[src/rtl/asteroid_pkg.sv]
// Shared definitions for the asteroid spawner.
//   - DIR_* : 3-bit compass directions, 0 = N (towards -y), stepping clockwise
//   - edge_e: screen edge picked by a draw
//   - state_e: spawner FSM states
package asteroid_pkg;

    localparam logic [2:0] DIR_N  = 3'd0;
    localparam logic [2:0] DIR_NE = 3'd1;
    localparam logic [2:0] DIR_E  = 3'd2;
    localparam logic [2:0] DIR_SE = 3'd3;
    localparam logic [2:0] DIR_S  = 3'd4;
    localparam logic [2:0] DIR_SW = 3'd5;
    localparam logic [2:0] DIR_W  = 3'd6;
    localparam logic [2:0] DIR_NW = 3'd7;

    typedef enum logic [1:0] {
        EDGE_TOP    = 2'd0,
        EDGE_RIGHT  = 2'd1,
        EDGE_BOTTOM = 2'd2,
        EDGE_LEFT   = 2'd3
    } edge_e;

    typedef enum logic [1:0] {
        IDLE = 2'd0,
        DRAW = 2'd1,
        HOLD = 2'd2
    } state_e;

endpackage

[src/rtl/lfsr_galois.sv]
// Free-running right-shifting Galois LFSR with synchronous seed load.
// Ports:
//   iClk   in  1  clock
//   iRst   in  1  asynchronous reset, active low (state := SEED)
//   iLoad  in  1  load iSeed this cycle instead of stepping
//   iSeed  in  W  seed; an all-zero seed is replaced by SEED so the LFSR never locks up
//   oState out W  current LFSR state
module lfsr_galois #(
    parameter int unsigned    W    = 16,
    parameter logic [W-1:0]   TAPS = 16'hB400,
    parameter logic [W-1:0]   SEED = 16'hACE1
) (
    input  logic         iClk,
    input  logic         iRst,
    input  logic         iLoad,
    input  logic [W-1:0] iSeed,
    output logic [W-1:0] oState
);

    logic [W-1:0] state_q;
    logic [W-1:0] state_d;

    always_comb begin
        if (iLoad) begin
            state_d = (iSeed == '0) ? SEED : iSeed;
        end else if (state_q[0]) begin
            state_d = (state_q >> 1) ^ TAPS;
        end else begin
            state_d = state_q >> 1;
        end
    end

    always_ff @(posedge iClk or negedge iRst) begin
        if (!iRst) begin
            state_q <= SEED;
        end else begin
            state_q <= state_d;
        end
    end

    assign oState = state_q;

endmodule

[src/rtl/asteroid_spawner.sv]
// Spawn-point generator for asteroids. On a request it draws a random screen edge, a position
// along that edge clear of the corner margins, an inward diagonal direction and a size, then
// holds the result on a valid/ready handshake. Draws landing in a margin are retried up to
// RETRY_MAX times; after that the edge midpoint is used and oFallback is raised.
// Ports:
//   iClk      in   1        clock
//   iRst      in   1        asynchronous reset, active low
//   iSeedLoad in   1        load iSeed into the LFSR (any state)
//   iSeed     in   LFSR_W   seed value; 0 is replaced by SEED
//   iReq      in   1        spawn request level, sampled only in IDLE
//   oValid    out  1        spawn result valid
//   iReady    in   1        consumer accepts when oValid & iReady
//   oPosX     out  COORD_W  spawn x
//   oPosY     out  COORD_W  spawn y
//   oDir      out  3        direction (see asteroid_pkg DIR_*)
//   oSize     out  2        size, clamped to >= MIN_SIZE
//   oFallback out  1        result is the retry fallback midpoint
module asteroid_spawner
    import asteroid_pkg::*;
#(
    parameter int unsigned       SCREEN_W  = 640,
    parameter int unsigned       SCREEN_H  = 480,
    parameter int unsigned       COORD_W   = 11,
    parameter int unsigned       MARGIN    = 40,
    parameter int unsigned       LFSR_W    = 16,
    parameter logic [LFSR_W-1:0] LFSR_TAPS = 16'hB400,
    parameter logic [LFSR_W-1:0] SEED      = 16'hACE1,
    parameter int unsigned       RETRY_MAX = 7,
    parameter int unsigned       MIN_SIZE  = 1
) (
    input  logic               iClk,
    input  logic               iRst,
    input  logic               iSeedLoad,
    input  logic [LFSR_W-1:0]  iSeed,
    input  logic               iReq,
    output logic               oValid,
    input  logic               iReady,
    output logic [COORD_W-1:0] oPosX,
    output logic [COORD_W-1:0] oPosY,
    output logic [2:0]         oDir,
    output logic [1:0]         oSize,
    output logic               oFallback
);

    localparam int unsigned RETRY_W = (RETRY_MAX > 0) ? $clog2(RETRY_MAX + 1) : 1;

    localparam logic [RETRY_W-1:0] RETRY_C = RETRY_W'(RETRY_MAX);
    localparam logic [COORD_W-1:0] W_C     = COORD_W'(SCREEN_W);
    localparam logic [COORD_W-1:0] H_C     = COORD_W'(SCREEN_H);
    localparam logic [COORD_W-1:0] M_C     = COORD_W'(MARGIN);
    localparam logic [COORD_W-1:0] W_HI    = COORD_W'(SCREEN_W - MARGIN);
    localparam logic [COORD_W-1:0] H_HI    = COORD_W'(SCREEN_H - MARGIN);
    localparam logic [COORD_W-1:0] W_MID   = COORD_W'(SCREEN_W / 2);
    localparam logic [COORD_W-1:0] H_MID   = COORD_W'(SCREEN_H / 2);
    localparam logic [1:0]         MIN_SZ  = 2'(MIN_SIZE);

    // ------------------------------------------------------------------
    // Random source
    // ------------------------------------------------------------------
    logic [LFSR_W-1:0] lfsr;

    lfsr_galois #(
        .W    (LFSR_W),
        .TAPS (LFSR_TAPS),
        .SEED (SEED)
    ) u_lfsr (
        .iClk   (iClk),
        .iRst   (iRst),
        .iLoad  (iSeedLoad),
        .iSeed  (iSeed),
        .oState (lfsr)
    );

    edge_e              edge_sel;
    logic               dsel;
    logic [1:0]         size_raw;
    logic [COORD_W-1:0] along;

    assign edge_sel = edge_e'(lfsr[1:0]);
    assign dsel     = lfsr[2];
    assign size_raw = lfsr[4:3];
    assign along    = lfsr[LFSR_W-1 -: COORD_W];

    // ------------------------------------------------------------------
    // Draw evaluation: rejection test and edge/direction mapping
    // ------------------------------------------------------------------
    logic               side_edge;
    logic               reject;
    logic [COORD_W-1:0] along_eff;
    logic [COORD_W-1:0] pos_x_d;
    logic [COORD_W-1:0] pos_y_d;
    logic [2:0]         dir_d;
    logic [1:0]         size_d;

    assign side_edge = (edge_sel == EDGE_RIGHT) || (edge_sel == EDGE_LEFT);

    always_comb begin
        reject = (along < M_C) || (along >= (side_edge ? H_HI : W_HI));

        // A rejected draw only reaches the result registers once retries are exhausted,
        // so substituting the midpoint here is exactly the fallback case.
        along_eff = along;
        if (reject) begin
            along_eff = side_edge ? H_MID : W_MID;
        end

        pos_x_d = '0;
        pos_y_d = '0;
        dir_d   = DIR_SE;
        unique case (edge_sel)
            EDGE_TOP: begin
                pos_x_d = along_eff;
                pos_y_d = '0;
                dir_d   = dsel ? DIR_SW : DIR_SE;
            end
            EDGE_RIGHT: begin
                pos_x_d = W_C;
                pos_y_d = along_eff;
                dir_d   = dsel ? DIR_NW : DIR_SW;
            end
            EDGE_BOTTOM: begin
                pos_x_d = along_eff;
                pos_y_d = H_C;
                dir_d   = dsel ? DIR_NE : DIR_NW;
            end
            EDGE_LEFT: begin
                pos_x_d = '0;
                pos_y_d = along_eff;
                dir_d   = dsel ? DIR_SE : DIR_NE;
            end
        endcase

        size_d = (size_raw < MIN_SZ) ? MIN_SZ : size_raw;
    end

    // ------------------------------------------------------------------
    // FSM
    // ------------------------------------------------------------------
    state_e               state_q;
    state_e               state_d;
    logic [RETRY_W-1:0]   retry_q;
    logic [RETRY_W-1:0]   retry_d;
    logic                 load_result;

    always_ff @(posedge iClk or negedge iRst) begin
        if (!iRst) begin
            state_q <= IDLE;
            retry_q <= '0;
        end else begin
            state_q <= state_d;
            retry_q <= retry_d;
        end
    end

    always_comb begin
        state_d     = state_q;
        retry_d     = retry_q;
        load_result = 1'b0;
        unique case (state_q)
            IDLE: begin
                if (iReq) begin
                    state_d = DRAW;
                end
            end
            DRAW: begin
                if (reject && (retry_q < RETRY_C)) begin
                    retry_d = retry_q + 1'b1;
                end else begin
                    state_d     = HOLD;
                    load_result = 1'b1;
                end
            end
            HOLD: begin
                if (iReady) begin
                    state_d = IDLE;
                    retry_d = '0;
                end
            end
            default: begin
                state_d = IDLE;
            end
        endcase
    end

    // ------------------------------------------------------------------
    // Result registers: captured once when leaving DRAW, stable through HOLD
    // ------------------------------------------------------------------
    logic [COORD_W-1:0] pos_x_q;
    logic [COORD_W-1:0] pos_y_q;
    logic [2:0]         dir_q;
    logic [1:0]         size_q;
    logic               fallback_q;

    always_ff @(posedge iClk or negedge iRst) begin
        if (!iRst) begin
            pos_x_q    <= '0;
            pos_y_q    <= '0;
            dir_q      <= '0;
            size_q     <= '0;
            fallback_q <= 1'b0;
        end else if (load_result) begin
            pos_x_q    <= pos_x_d;
            pos_y_q    <= pos_y_d;
            dir_q      <= dir_d;
            size_q     <= size_d;
            fallback_q <= reject;
        end
    end

    always_comb begin
        oValid    = (state_q == HOLD);
        oPosX     = pos_x_q;
        oPosY     = pos_y_q;
        oDir      = dir_q;
        oSize     = size_q;
        oFallback = fallback_q;
    end

endmodule

[config.mk]
export PLATFORM = ihp-sg13g2
export DESIGN_NAME = asteroid_spawner
export DESIGN_NICKNAME = d
export VERILOG_FILES = /design/src/rtl/asteroid_pkg.sv /design/src/rtl/lfsr_galois.sv /design/src/rtl/asteroid_spawner.sv
export SDC_FILE = /design/constraint.sdc
export NUM_CORES = 1
export LEC_CHECK = 0
export BUFFER_PORTS_ARGS = -buffer_cell sg13g2_buf_2
export CORE_MARGIN = 20
export CORE_UTILIZATION = 30
export CTS_BUF_LIST = sg13g2_buf_16
export DETAILED_ROUTE_END_ITERATION = 8
export GPL_TIMING_DRIVEN = 0
export MAX_ROUTING_LAYER = Metal4
export PLACE_DENSITY_LB_ADDON = 0.05
export SYNTH_ARGS = -nofsm -noshare
export SYNTH_HDL_FRONTEND = slang
export SYNTH_SLANG_ARGS = --single-unit
[constraint.sdc]
create_clock -name iClk -period 1.4 [get_ports iClk]
set_input_delay 0.07 -clock iClk [delete_from_list [all_inputs] [get_ports iClk]]
set_output_delay 0.07 -clock iClk [all_outputs]
set_load 0.02 [all_outputs]
======== Word-level counts from Yosys, hierarchy flattened ========
Cells that the tools add are included.
operators by class
  add/subtract/negate cells ............... 1
  bitwise operators ....................... 1
  mux-type cells .......................... 23
  equal/unequal tests ..................... 9
  reductions and logical operators ........ 11
  $lt $le $gt $ge ......................... 4
operator list
  kind                   number
  $pmux W11 S3           2
  $mux W16               3
  $logic_not A16 Y1      1
  $mux W2                6
  $mux W3                4
  $pmux W3 S4            1
  $ge A11 B10 Y1         1
  $lt A11 B6 Y1 const B  1
  $mux W11               1
  $mux W10               1
  $mux W9                1
  $eq A2 B2 Y1 const B   3
  $ne A2 B2 Y1 const B   3
  $pmux W2 S3            1
  $pmux W3 S2            1
  $reduce_and A3 Y1      2
  $eq A2 B1 Y1 const B   2
  $logic_not A2 Y1       2
  $not A3 Y4             1
  $reduce_or A2 Y1       2
  $add A3 B1 Y3 const B  1
  $lt A3 B3 Y1 const B   1
  $logic_or A1 B1 Y1     2
  $lt A2 B1 Y1 const B   1
  4 further kinds        5
storage, ports and cells
  output and inout port bits .............. 29
  register bits ........................... 49
  bits of input ports ..................... 21

======== Depth between registers and ports, before layout ========
Gate-level depths: netlist (run 1).
  word-level depth ........................ 8
  depth in mapped cells ................... 9
  depth with buffers taken out ............ 6

======== By module ========
A second synthesis (run 1) with hierarchy kept.
unflattened totals
  cells, all modules ...................... 215
  area, all modules ....................... 4111.4 um^2
by module, submodules not included
  module            instances  area an instance (um^2)  seq. area each (um^2)  cells each
  asteroid_spawner  1          2727.0                   1469.7                 146
  lfsr_galois       1          1384.4                   783.8                  69

======== Least setup slack after synthesis (run 1) ========
Ideal clock, no wire load.
  path type ............................... register to register
  start ................................... register u_lfsr.state_q[0] (netlist: u_lfsr.oState[0])
  end ..................................... register pos_x_q[0] (netlist: oPosX[0])
  arrival time ............................ 1.209 ns
  library setup time ...................... 0.117 ns
  setup slack ............................. 0.074 ns
  clock period less this slack ............ 1.326 ns
  cell stages (with the launch flop) ...... 10
  cells stage by stage .................... dfrbpq_1 > buf_8 > or3_1 > a21oi_2 > o21ai_1 > and2_1 > buf_4 > o21ai_1 > buf_8 > a21o_1
between the ends
  longest elaborated chain between the ends .. 8
  elaborated cells on any way between the ends .. 14
  classes of those cells .................. order compare: 1; eq/ne: 3; mux: 5; reduce/logical: 5
RTL lines
  element                                       line                                             RTL
  from (decl)                                   lfsr_galois.sv:20                                logic [W-1:0] state_q;
  from (signal assigned)                        lfsr_galois.sv:37                                state_q <= state_d;
  $eq A2 B1 Y1 or $eq A2 B2 Y1 (tied branches)  asteroid_spawner.sv:95, asteroid_spawner.sv:110
  $logic_or A1 B1 Y1                            asteroid_spawner.sv:95                           assign side_edge = (edge_sel == EDGE_RIGHT) || (edge_sel == EDGE_LEFT);
  $mux W10                                      asteroid_spawner.sv:98                           reject = (along < M_C) || (along >= (side_edge ? H_HI : W_HI));
  $ge A11 B10 Y1                                asteroid_spawner.sv:98
  $logic_or A1 B1 Y1                            asteroid_spawner.sv:98
  $logic_and A1 B1 Y1                           asteroid_spawner.sv:166                          if (reject && (retry_q < RETRY_C)) begin
  $mux W1                                       asteroid_spawner.sv:166
  $mux W1                                       asteroid_spawner.sv:159                          unique case (state_q)
  to (signal assigned)                          asteroid_spawner.sv:202                          pos_x_q <= pos_x_d;
  to (decl)                                     asteroid_spawner.sv:188                          logic [COORD_W-1:0] pos_x_q;
Several ways; a longest one is shown, not always the timed one.
A chain may end at the register's enable or synchronous reset.

======== Final worst setup path (run 1) ========
  start ................................... register u_lfsr.state_q[0] (netlist: u_lfsr.oState[0])
  end ..................................... register dir_q[2] (netlist: oDir[2])
between the ends
  longest elaborated chain between the ends .. 8
  elaborated cells on any way between the ends .. 12
  classes of those cells .................. order compare: 1; eq/ne: 3; mux: 4; reduce/logical: 4
RTL lines
  element                                       line                                             RTL
  $eq A2 B1 Y1 or $eq A2 B2 Y1 (tied branches)  asteroid_spawner.sv:95, asteroid_spawner.sv:110
  $logic_or A1 B1 Y1                            asteroid_spawner.sv:95
  $mux W10                                      asteroid_spawner.sv:98
  $ge A11 B10 Y1                                asteroid_spawner.sv:98
  $logic_or A1 B1 Y1                            asteroid_spawner.sv:98
  $logic_and A1 B1 Y1                           asteroid_spawner.sv:166
  $mux W1                                       asteroid_spawner.sv:166
  $mux W1                                       asteroid_spawner.sv:159
  to (signal assigned)                          asteroid_spawner.sv:204                          dir_q <= dir_d;
  to (decl)                                     asteroid_spawner.sv:190                          logic [2:0] dir_q;
Several ways; a longest one is shown, not always the timed one.

==> report_table.html, run 1 <==
<table>
<tr><th>Metric</th><th>Value</th></tr>
<tr><th colspan="2">Run status</th></tr>
<tr><td>Run status</td><td>complete, no violations</td></tr>
<tr><th colspan="2">Power and ir drop</th></tr>
<tr><td>Proportion of power drawn by combinational gates</td><td>24.1%</td></tr>
<tr><td>Peak ir drop on the vdd network</td><td>14.30 mV</td></tr>
<tr><td>Cell Int Power</td><td>3.874 mW</td></tr>
<tr><td>Leakage power figure</td><td>523.3 nW</td></tr>
<tr><td>Power per cell area</td><td>966.9 nW/um^2</td></tr>
<tr><td>Flop pwr share</td><td>49.3%</td></tr>
<tr><td>Net Switching</td><td>1.215 mW</td></tr>
<tr><td>Switching part of the total</td><td>23.87%</td></tr>
<tr><td>Clock network fraction of total power</td><td>26.6%</td></tr>
<tr><th colspan="2">Clock network</th></tr>
<tr><td>Clock Path Buffers</td><td>2</td></tr>
<tr><td>Clock-pin slew of the registers on the worst-case setup and hold paths</td><td>0.02 ns</td></tr>
<tr><td>TritonCTS Buffers</td><td>9</td></tr>
<tr><td>H-tree level count</td><td>3</td></tr>
<tr><td>Root buffer selected by CTS</td><td>sg13g2_buf_16</td></tr>
<tr><td>Number of clock sinks</td><td>46</td></tr>
<tr><td>CTS tree</td><td>built</td></tr>
<tr><td>Worst skew pair latency</td><td>0.17 ns</td></tr>
<tr><td>Hold buffer count at cts</td><td>0</td></tr>
<tr><th colspan="2">Die</th></tr>
<tr><td>Area enclosed by the die boundary</td><td>24370 sq um</td></tr>
<tr><td>Overall die height</td><td>156.1 microns</td></tr>
<tr><td>Core Rows</td><td>30</td></tr>
<tr><td>Starting density of the core</td><td>30.83%</td></tr>
<tr><td>Core footprint</td><td>13120 sq um</td></tr>
<tr><td>Tapcells</td><td>0</td></tr>
<tr><td>Boundary Pins</td><td>50</td></tr>
<tr><td>Die width</td><td>156.1 microns</td></tr>
<tr><th colspan="2">STA</th></tr>
<tr><td>Final number of hold-violating endpoints</td><td>0</td></tr>
<tr><td>RSZ-0062 raised after global routing</td><td>true</td></tr>
<tr><td>Period Utilization, post-route</td><td>93.64%</td></tr>
<tr><td>Actual slew at the worst max-slew pin</td><td>0.2524 ns</td></tr>
<tr><td>Final worst setup slack</td><td>0.08911 ns</td></tr>
<tr><td>Max-Slew Margin vs Limit</td><td>89.93%</td></tr>
<tr><td>Finish-stage setup viols</td><td>0</td></tr>
<tr><td>Setup Skew</td><td>0.003234 ns</td></tr>
<tr><td>Final number of max-transition violations</td><td>0</td></tr>
<tr><td>Max Clk Rate</td><td>762.8 MHz</td></tr>
<tr><td>Number of max-fanout violations in the final report</td><td>0</td></tr>
<tr><td>Min Clock Period, post-route</td><td>1.311 ns</td></tr>
<tr><th colspan="2">Placed design</th></tr>
<tr><td>Final Wtd Congestion</td><td>0.6388</td></tr>
<tr><td>Post-detailed-placement half-perimeter wirelength</td><td>7.024 mm</td></tr>
<tr><td>Count of port buffers added during placement</td><td>45</td></tr>
<tr><td>Placed Cells</td><td>282</td></tr>
<tr><td>Pre-CTS setup slack</td><td>-0.6352 ns</td></tr>
<tr><th colspan="2">GRT</th></tr>
<tr><td>Via count of the first global-routing pass</td><td>1982</td></tr>
<tr><td>First-pass GRT wire length</td><td>13.66 mm</td></tr>
<tr><td>Combined global-route utilization of all metal layers</td><td>7.328%</td></tr>
<tr><td>GRT overflow</td><td>0</td></tr>
<tr><td>Pin count of the biggest net entering global routing</td><td>9</td></tr>
<tr><td>Antenna violations before repair</td><td>0</td></tr>
<tr><th colspan="2">Min path</th></tr>
<tr><td>Worst min path class</td><td>in2reg</td></tr>
<tr><th colspan="2">Worst setup path</th></tr>
<tr><td>Sort of element at the end of the critical path</td><td>flop</td></tr>
<tr><td>Crit path max fanout</td><td>8</td></tr>
<tr><td>Setup slack on the worst flop-to-flop path</td><td>0.09 ns</td></tr>
<tr><td>Source of the worst register-to-register timing path</td><td>u_lfsr.oState[0]</td></tr>
<tr><td>Endpoint arrival time on the critical path</td><td>1.36 ns</td></tr>
<tr><td>Critical path's slowest cell</td><td>sg13g2_a221oi_1</td></tr>
<tr><td>Type of the worst setup path</td><td>reg2reg</td></tr>
<tr><td>Crit-path most repeated cell</td><td>sg13g2_buf_8</td></tr>
<tr><td>Critical path, cell by cell</td><td>buf_8 -&gt; nand3b_1 -&gt; a221oi_1 -&gt; buf_1 -&gt; o21ai_1 -&gt; nor2_1 -&gt; buf_2 -&gt; buf_8 -&gt; mux2_1</td></tr>
<tr><td>Required time at the endpoint of the critical path</td><td>1.45 ns</td></tr>
<tr><td>Critical Path Max Stage Delay</td><td>0.20 ns</td></tr>
<tr><td>Critical Path Start</td><td>u_lfsr.oState[0]</td></tr>
<tr><td>Worst Reg2Reg Path Length in Cells</td><td>9</td></tr>
<tr><td>Type of element launching the critical path</td><td>flop</td></tr>
<tr><td>Critical R2R Capture</td><td>oDir[2]</td></tr>
<tr><td>Setup crit end</td><td>oDir[2]</td></tr>
<tr><th colspan="2">Final layout</th></tr>
<tr><td>End-of-flow core utilization</td><td>40.12%</td></tr>
<tr><td>Area of combinational cells with multiple inputs</td><td>1633 sq um</td></tr>
<tr><td>Nets@finish</td><td>335</td></tr>
<tr><td>Non-filler cells, final</td><td>314</td></tr>
<tr><td>Fillcell total</td><td>828</td></tr>
<tr><td>Commonest non-fill, non-tap cell in the layout</td><td>sg13g2_buf_2</td></tr>
<tr><td>Number of inserted diodes</td><td>0</td></tr>
<tr><td>Area of all sequential standard cells</td><td>2264 sq um</td></tr>
<tr><td>Layout cell share with drive strength beyond 1</td><td>25.80%</td></tr>
<tr><td>Layout Area Growth over Synthesis</td><td>30.15%</td></tr>
<tr><td>Most frequent cells in the layout</td><td>52 x sg13g2_buf_2, 40 x sg13g2_dfrbpq_1, 39 x sg13g2_buf_1</td></tr>
<tr><th colspan="2">Synthesis</th></tr>
<tr><td>Cell taking the most area after synthesis</td><td>sg13g2_dfrbpq_1</td></tr>
<tr><td>Mean cell area of the mapped netlist</td><td>18.64 sq um</td></tr>
<tr><td>Share of the synthesized area in the top cell type</td><td>55.72%</td></tr>
<tr><td>Number of unique standard cell types used by synthesis</td><td>29</td></tr>
<tr><td>Flops &amp; latches, synth</td><td>46</td></tr>
<tr><td>Post-synthesis cell area</td><td>4044 sq um</td></tr>
<tr><td>Post-synthesis cell count</td><td>217</td></tr>
<tr><td>Synth top area cells</td><td>sg13g2_dfrbpq_1 56%, sg13g2_mux2_1 9.0%, sg13g2_o21ai_1 5.2%, sg13g2_a21o_1 3.1%, sg13g2_nor2_1 2.5%</td></tr>
<tr><td>Proportion of synthesized chip area in sequential cells</td><td>55.72%</td></tr>
<tr><td>Syn. warnings</td><td>1</td></tr>
<tr><th colspan="2">Drt</th></tr>
<tr><td>Remaining design rule violation count</td><td>0</td></tr>
<tr><td>Routed WL</td><td>9.033 mm</td></tr>
<tr><td>Via count</td><td>1852</td></tr>
<tr><td>Pre-Repair DR Iteration Count</td><td>4</td></tr>
<tr><td>Vias per cell</td><td>5.898</td></tr>
<tr><td>Initial DRC count</td><td>58</td></tr>
<tr><td>Antenna Violating Nets Remaining</td><td>0</td></tr>
<tr><td>Drt wl/cell</td><td>28.77 microns</td></tr>
<tr><th colspan="2">Job</th></tr>
<tr><td>Maxcap violations</td><td>0</td></tr>
</table>
## Yosys cell counts
cell,number
sg13g2_dfrbpq_1,46
sg13g2_o21ai_1,23
sg13g2_mux2_1,20
sg13g2_nor2_1,14
sg13g2_nand2_1,13
sg13g2_a21oi_1,11
sg13g2_inv_1,11
sg13g2_nor3_1,11
sg13g2_a21o_1,10
sg13g2_nand2b_1,10
sg13g2_buf_1,9
sg13g2_nor4_1,5
sg13g2_or2_1,5
sg13g2_a221oi_1,4
sg13g2_nand3b_1,3
sg13g2_nor2b_1,3
sg13g2_xnor2_1,3
sg13g2_buf_8,2
sg13g2_nand3_1,2
sg13g2_nand4_1,2
sg13g2_xor2_1,2
sg13g2_a21oi_2,1
sg13g2_a22oi_1,1
sg13g2_and2_1,1
sg13g2_and3_1,1
sg13g2_buf_4,1
sg13g2_nor3_2,1
sg13g2_or3_1,1
sg13g2_tielo,1
## per-stage QoR
stage	power, mW	TNS [ns]	hold slack [ns]	instance area [sq um]
3_3_place_gp	3.630	-3.403	0.2219	4467
4_1_cts	5.116	0	0.04474	5182
3_5_place_dp	3.673	-9.927	0.2245	4598
2_1_floorplan	3.193	0	0.1513	4059
6_report	5.089	0	0.05736	5264
5_1_grt	5.328	-0.02779	0.04398	5264
## logic make-up after synthesis
family	share of synthesized area [%]
AND/OR/NAND/NOR	15.88
flip-flops	55.72
multiplexers	8.973
AO/OA/AOI/OAI	12.83
XOR/XNOR	1.795
buffers and inverters	4.621
other	0.1795
## critical path: cells and delay by family (launching register included)
kind | cells | cell delay (ns)
DFF | 1 | 0.19
AOI/OAI and AO/OA | 2 | 0.28
muxes | 1 | 0.16
and+or+nand+nor | 2 | 0.18
buffers and inverters | 4 | 0.39
## registers in the layout (all words and copies together) (netlist names)
name / flops
state_q: 2
oPosY: 9
oDir: 3
retry_q: 3
u_lfsr.oState: 16
oFallback: 1
oSize: 2
oPosX: 10
## area by class of cell
cell class,count,share of cell area [%]
flip-flops and latches,46,43.02
multi-input cells,147,31.02
repair buffers,86,14.68
clock buffers,9,7.756
plain buffers,10,1.724
inverters,11,1.172
tie cells,3,0.4137
clock inverters,2,0.2068
## what timing repair did
item | CTS | global route
setup buffers | 14 | 10
gates resized for setup | 23 | 9
pin swaps | 12 | 6
setup endpoints to repair | 28 | 25
## power by group through the flow
| stage | Sequential [mW] | Clock [mW] | Combinational [mW] |
|---|---|---|---|
| CTS | 2.52 | 1.37 | 1.23 |
| finish | 2.51 | 1.35 | 1.23 |
| global placement | 2.53 | 0 | 1.10 |
| floorplan | 2.64 | 0 | 0.551 |
| detailed placement | 2.53 | 0 | 1.14 |
| global route | 2.56 | 1.41 | 1.36 |
## per-layer routing
metal / GRT usage [%] / up-vias / wire (microns)
Metal3: 8.830 / 28 / 4329
Metal4: 0 / 0 / 179
Metal5: - / - / 0
Metal2: 12.69 / 843 / 4523
Metal1: - / 981 / -
## worst min path at each step
stage                        end       from  depth (start not counted)
2_1_floorplan   u_lfsr.oState[7]   iSeed[7]                          1
3_3_place_gp    u_lfsr.oState[5]   iSeed[5]                          2
3_5_place_dp    u_lfsr.oState[5]   iSeed[5]                          2
4_1_cts        u_lfsr.oState[10]  iSeed[10]                          2
5_1_grt        u_lfsr.oState[13]  iSeed[13]                          2
6_report       u_lfsr.oState[15]  iSeed[15]                          2
Note: power is estimated with default switching activity, not from simulation.
==> run 2, diff against run 1 <==
Settings changed: CELL_PAD_IN_SITES_DETAIL_PLACEMENT from default to 2, CELL_PAD_IN_SITES_GLOBAL_PLACEMENT from default to 2.
==> run 2 against run 1 <==
Net effect: count of clock-buffer cells in the layout did not move; global-route usage rose by 0.24 points; setup slack got worse by 0.020 ns; clock power barely moved; critical path depth rose by 1; combinational power barely moved; hold slack improved by 0.0016 ns; die area did not move; first-iteration DRC count fell by 8.6%; clock skew barely moved; largest power group unchanged; highest routed layer unchanged.
==> report_table.html, run 2 (synthesis results as in run 1) <==
<table>
<tr><th>Metric</th><th>Value</th></tr>
<tr><th colspan="2">Run status</th></tr>
<tr><td>Run status</td><td>complete, no violations (unchanged)</td></tr>
<tr><th colspan="2">Die</th></tr>
<tr><td>Tapcells</td><td>0 (unchanged)</td></tr>
<tr><td>Area enclosed by the die boundary</td><td>24370 sq um (unchanged)</td></tr>
<tr><td>Core footprint</td><td>13120 sq um (unchanged)</td></tr>
<tr><td>Overall die height</td><td>156.1 microns (unchanged)</td></tr>
<tr><td>Starting density of the core</td><td>30.83% (unchanged)</td></tr>
<tr><td>Boundary Pins</td><td>50 (unchanged)</td></tr>
<tr><td>Die width</td><td>156.1 microns (unchanged)</td></tr>
<tr><td>Core Rows</td><td>30 (unchanged)</td></tr>
<tr><th colspan="2">Final layout</th></tr>
<tr><td>Layout Area Growth over Synthesis</td><td>30.06% (was 30.15%)</td></tr>
<tr><td>End-of-flow core utilization</td><td>40.10% (was 40.12%)</td></tr>
<tr><td>Number of inserted diodes</td><td>0 (unchanged)</td></tr>
<tr><td>Area of combinational cells with multiple inputs</td><td>1611 sq um (was 1633 sq um)</td></tr>
<tr><td>Area of all sequential standard cells</td><td>2264 sq um (unchanged)</td></tr>
<tr><td>Layout cell share with drive strength beyond 1</td><td>24.13% (was 25.80%)</td></tr>
<tr><td>Most frequent cells in the layout</td><td>50 x sg13g2_buf_2, 43 x sg13g2_buf_1, 40 x sg13g2_dfrbpq_1 (was 52 x sg13g2_buf_2, 40 x sg13g2_dfrbpq_1, 39 x sg13g2_buf_1)</td></tr>
<tr><td>Non-filler cells, final</td><td>315 (was 314)</td></tr>
<tr><td>Nets@finish</td><td>336 (was 335)</td></tr>
<tr><td>Fin area</td><td>5260 sq um (was 5264 sq um)</td></tr>
<tr><td>Commonest non-fill, non-tap cell in the layout</td><td>sg13g2_buf_2 (unchanged)</td></tr>
<tr><td>Flip-flop count of the largest register after layout</td><td>16 (unchanged)</td></tr>
<tr><td>Fillcell total</td><td>879 (was 828)</td></tr>
<tr><th colspan="2">GRT</th></tr>
<tr><td>GRT overflow</td><td>0 (unchanged)</td></tr>
<tr><td>Antenna violations before repair</td><td>0 (unchanged)</td></tr>
<tr><td>First-pass GRT wire length</td><td>14.45 mm (was 13.66 mm)</td></tr>
<tr><td>Pin count of the biggest net entering global routing</td><td>9 (unchanged)</td></tr>
<tr><td>Combined global-route utilization of all metal layers</td><td>7.569% (was 7.328%)</td></tr>
<tr><td>Via count of the first global-routing pass</td><td>2103 (was 1982)</td></tr>
<tr><th colspan="2">Clock network</th></tr>
<tr><td>TritonCTS Buffers</td><td>9 (unchanged)</td></tr>
<tr><td>Hold buffer count at cts</td><td>0 (unchanged)</td></tr>
<tr><td>Clock Path Buffers</td><td>2 (unchanged)</td></tr>
<tr><td>CTS tree</td><td>built (unchanged)</td></tr>
<tr><td>Number of clock sinks</td><td>46 (unchanged)</td></tr>
<tr><td>Worst skew pair latency</td><td>0.16 ns (was 0.17 ns)</td></tr>
<tr><td>H-tree level count</td><td>3 (unchanged)</td></tr>
<tr><td>Clock-pin slew of the registers on the worst-case setup and hold paths</td><td>0.02 ns (about the same)</td></tr>
<tr><td>Root buffer selected by CTS</td><td>sg13g2_buf_16 (unchanged)</td></tr>
<tr><th colspan="2">Drt</th></tr>
<tr><td>Remaining design rule violation count</td><td>0 (unchanged)</td></tr>
<tr><td>Routed WL</td><td>9.609 mm (was 9.033 mm)</td></tr>
<tr><td>Vias per cell</td><td>5.943 (was 5.898)</td></tr>
<tr><td>Pre-Repair DR Iteration Count</td><td>4 (unchanged)</td></tr>
<tr><td>Via count</td><td>1872 (was 1852)</td></tr>
<tr><td>Antenna Violating Nets Remaining</td><td>0 (unchanged)</td></tr>
<tr><td>Drt wl/cell</td><td>30.50 microns (was 28.77 microns)</td></tr>
<tr><td>Initial DRC count</td><td>53 (was 58)</td></tr>
<tr><th colspan="2">Worst setup path</th></tr>
<tr><td>Critical path, cell by cell</td><td>buf_8 -&gt; nand3b_1 -&gt; buf_1 -&gt; o21ai_1 -&gt; o21ai_1 -&gt; and2_2 -&gt; o21ai_1 -&gt; buf_2 -&gt; buf_1 -&gt; a21o_1 (was buf_8 -&gt; nand3b_1 -&gt; a221oi_1 -&gt; buf_1 -&gt; o21ai_1 -&gt; nor2_1 -&gt; buf_2 -&gt; buf_8 -&gt; mux2_1)</td></tr>
<tr><td>Setup slack on the worst flop-to-flop path</td><td>0.07 ns (was 0.09 ns)</td></tr>
<tr><td>Source of the worst register-to-register timing path</td><td>u_lfsr.oState[0] (unchanged)</td></tr>
<tr><td>Critical path's slowest cell</td><td>sg13g2_dfrbpq_2 (was sg13g2_a221oi_1)</td></tr>
<tr><td>Endpoint arrival time on the critical path</td><td>1.37 ns (was 1.36 ns)</td></tr>
<tr><td>Critical Path Start</td><td>u_lfsr.oState[0] (unchanged)</td></tr>
<tr><td>Type of the worst setup path</td><td>reg2reg (unchanged)</td></tr>
<tr><td>Worst Reg2Reg Path Length in Cells</td><td>10 (was 9)</td></tr>
<tr><td>Required time at the endpoint of the critical path</td><td>1.44 ns (was 1.45 ns)</td></tr>
<tr><td>Setup crit end</td><td>oPosY[0] (was oDir[2])</td></tr>
<tr><td>Critical Path Max Stage Delay</td><td>0.19 ns (was 0.20 ns)</td></tr>
<tr><td>Crit-path most repeated cell</td><td>sg13g2_o21ai_1 (was sg13g2_buf_8)</td></tr>
<tr><td>Sort of element at the end of the critical path</td><td>flop (unchanged)</td></tr>
<tr><td>Type of element launching the critical path</td><td>flop (unchanged)</td></tr>
<tr><td>Crit path max fanout</td><td>8 (unchanged)</td></tr>
<tr><td>Critical R2R Capture</td><td>oPosY[0] (was oDir[2])</td></tr>
<tr><th colspan="2">STA</th></tr>
<tr><td>Max Clk Rate</td><td>751.6 MHz (was 762.8 MHz)</td></tr>
<tr><td>Min Clock Period, post-route</td><td>1.330 ns (was 1.311 ns)</td></tr>
<tr><td>Setup Skew</td><td>0.003115 ns (was 0.003234 ns)</td></tr>
<tr><td>Period Utilization, post-route</td><td>95.03% (was 93.64%)</td></tr>
<tr><td>Setup TNS</td><td>0 ns (unchanged)</td></tr>
<tr><td>Finish-stage setup viols</td><td>0 (unchanged)</td></tr>
<tr><td>Final number of hold-violating endpoints</td><td>0 (unchanged)</td></tr>
<tr><td>Number of max-fanout violations in the final report</td><td>0 (unchanged)</td></tr>
<tr><td>Max-Slew Margin vs Limit</td><td>89.89% (was 89.93%)</td></tr>
<tr><td>Final number of max-transition violations</td><td>0 (unchanged)</td></tr>
<tr><td>Actual slew at the worst max-slew pin</td><td>0.2536 ns (was 0.2524 ns)</td></tr>
<tr><th colspan="2">Power and ir drop</th></tr>
<tr><td>Net Switching</td><td>1.224 mW (was 1.215 mW)</td></tr>
<tr><td>Power Total</td><td>5.100 mW (was 5.089 mW)</td></tr>
<tr><td>Peak ir drop on the vdd network</td><td>15.98 mV (was 14.30 mV)</td></tr>
<tr><td>Clock network fraction of total power</td><td>26.2% (was 26.6%)</td></tr>
<tr><td>Switching part of the total</td><td>23.99% (was 23.87%)</td></tr>
<tr><td>Power per cell area</td><td>969.5 nW/um^2 (was 966.9 nW/um^2)</td></tr>
<tr><td>Flop pwr share</td><td>49.3% (about the same)</td></tr>
<tr><td>Leakage power figure</td><td>516.1 nW (was 523.3 nW)</td></tr>
<tr><td>Cell Int Power</td><td>3.876 mW (was 3.874 mW)</td></tr>
<tr><td>Proportion of power drawn by combinational gates</td><td>24.4% (was 24.1%)</td></tr>
<tr><th colspan="2">Placed design</th></tr>
<tr><td>Post-detailed-placement half-perimeter wirelength</td><td>7.422 mm (was 7.024 mm)</td></tr>
<tr><td>Placed Cells</td><td>282 (unchanged)</td></tr>
<tr><td>Count of port buffers added during placement</td><td>45 (unchanged)</td></tr>
<tr><td>Placed instance area</td><td>4598 sq um (unchanged)</td></tr>
<tr><td>Final Wtd Congestion</td><td>0.6329 (was 0.6388)</td></tr>
<tr><th colspan="2">Job</th></tr>
<tr><td>Maxcap violations</td><td>0 (unchanged)</td></tr>
<tr><th colspan="2">Min path</th></tr>
<tr><td>Worst min path class</td><td>in2reg (unchanged)</td></tr>
<tr><td>Start point of the worst min-delay path</td><td>iSeed[5] (was iSeed[15])</td></tr>
</table>
run 2: timing repair:
action / CTS / global route
pin swaps: 9 / 3
endpoints found under the setup margin: 28 / 28
gates resized for setup: 21 / 10
setup buffers: 14 / 13
run 2: worst min-delay path by stage:
stage	to	slack, ns	depth (start not counted)
floorplan	u_lfsr.oState[7]	0.15	1
global placement	u_lfsr.oState[5]	0.22	2
detailed placement	u_lfsr.oState[5]	0.22	2
CTS	u_lfsr.oState[13]	0.05	2
global route	u_lfsr.oState[10]	0.05	2
finish	u_lfsr.oState[5]	0.06	2
run 2: critical path, delay by kind of cell, from the launching register on:
family          cells  cell delay, ns
simple gates        2            0.23
buf+inv             4            0.43
compound gates      4            0.37
flops               1            0.19
run 2: power groups by stage:
stage / clock [mW] / combinational, mW / sequential, mW
final: 1.34 / 1.25 / 2.52
after global routing: 1.41 / 1.37 / 2.56
after CTS: 1.37 / 1.26 / 2.53
after detailed placement: 0 / 1.17 / 2.54
after global placement: 0 / 1.12 / 2.53
after floorplan: 0 / 0.551 / 2.64
run 2: metal layers:
layer | share of wire, % | global-route usage, % | wire [microns]
Metal3 | 47 | 9.018 | 4469
Metal4 | 0.58 | 0 | 56
Metal5 | 0 | - | 0
Metal2 | 53 | 13.24 | 5084
run 2: cell type report:
type / instances / area share, %
Multi-Input combinational cell: 147 / 30.63
Clock buffer: 9 / 7.761
Tie cell: 3 / 0.4139
Inverter: 11 / 1.173
Sequential cell: 46 / 43.05
Timing Repair Buffer: 89 / 15.63
Buffer: 8 / 1.138
Clock inverter: 2 / 0.2070
run 2: per-stage QoR:
stage | worst slack, ns | hold WS (ns)
floorplan | 0.07361 | 0.1513
global placement | -0.4095 | 0.2218
detailed placement | -0.8036 | 0.2245
CTS | 0.01696 | 0.05111
global route | -0.03064 | 0.04851
finish | 0.06955 | 0.05900
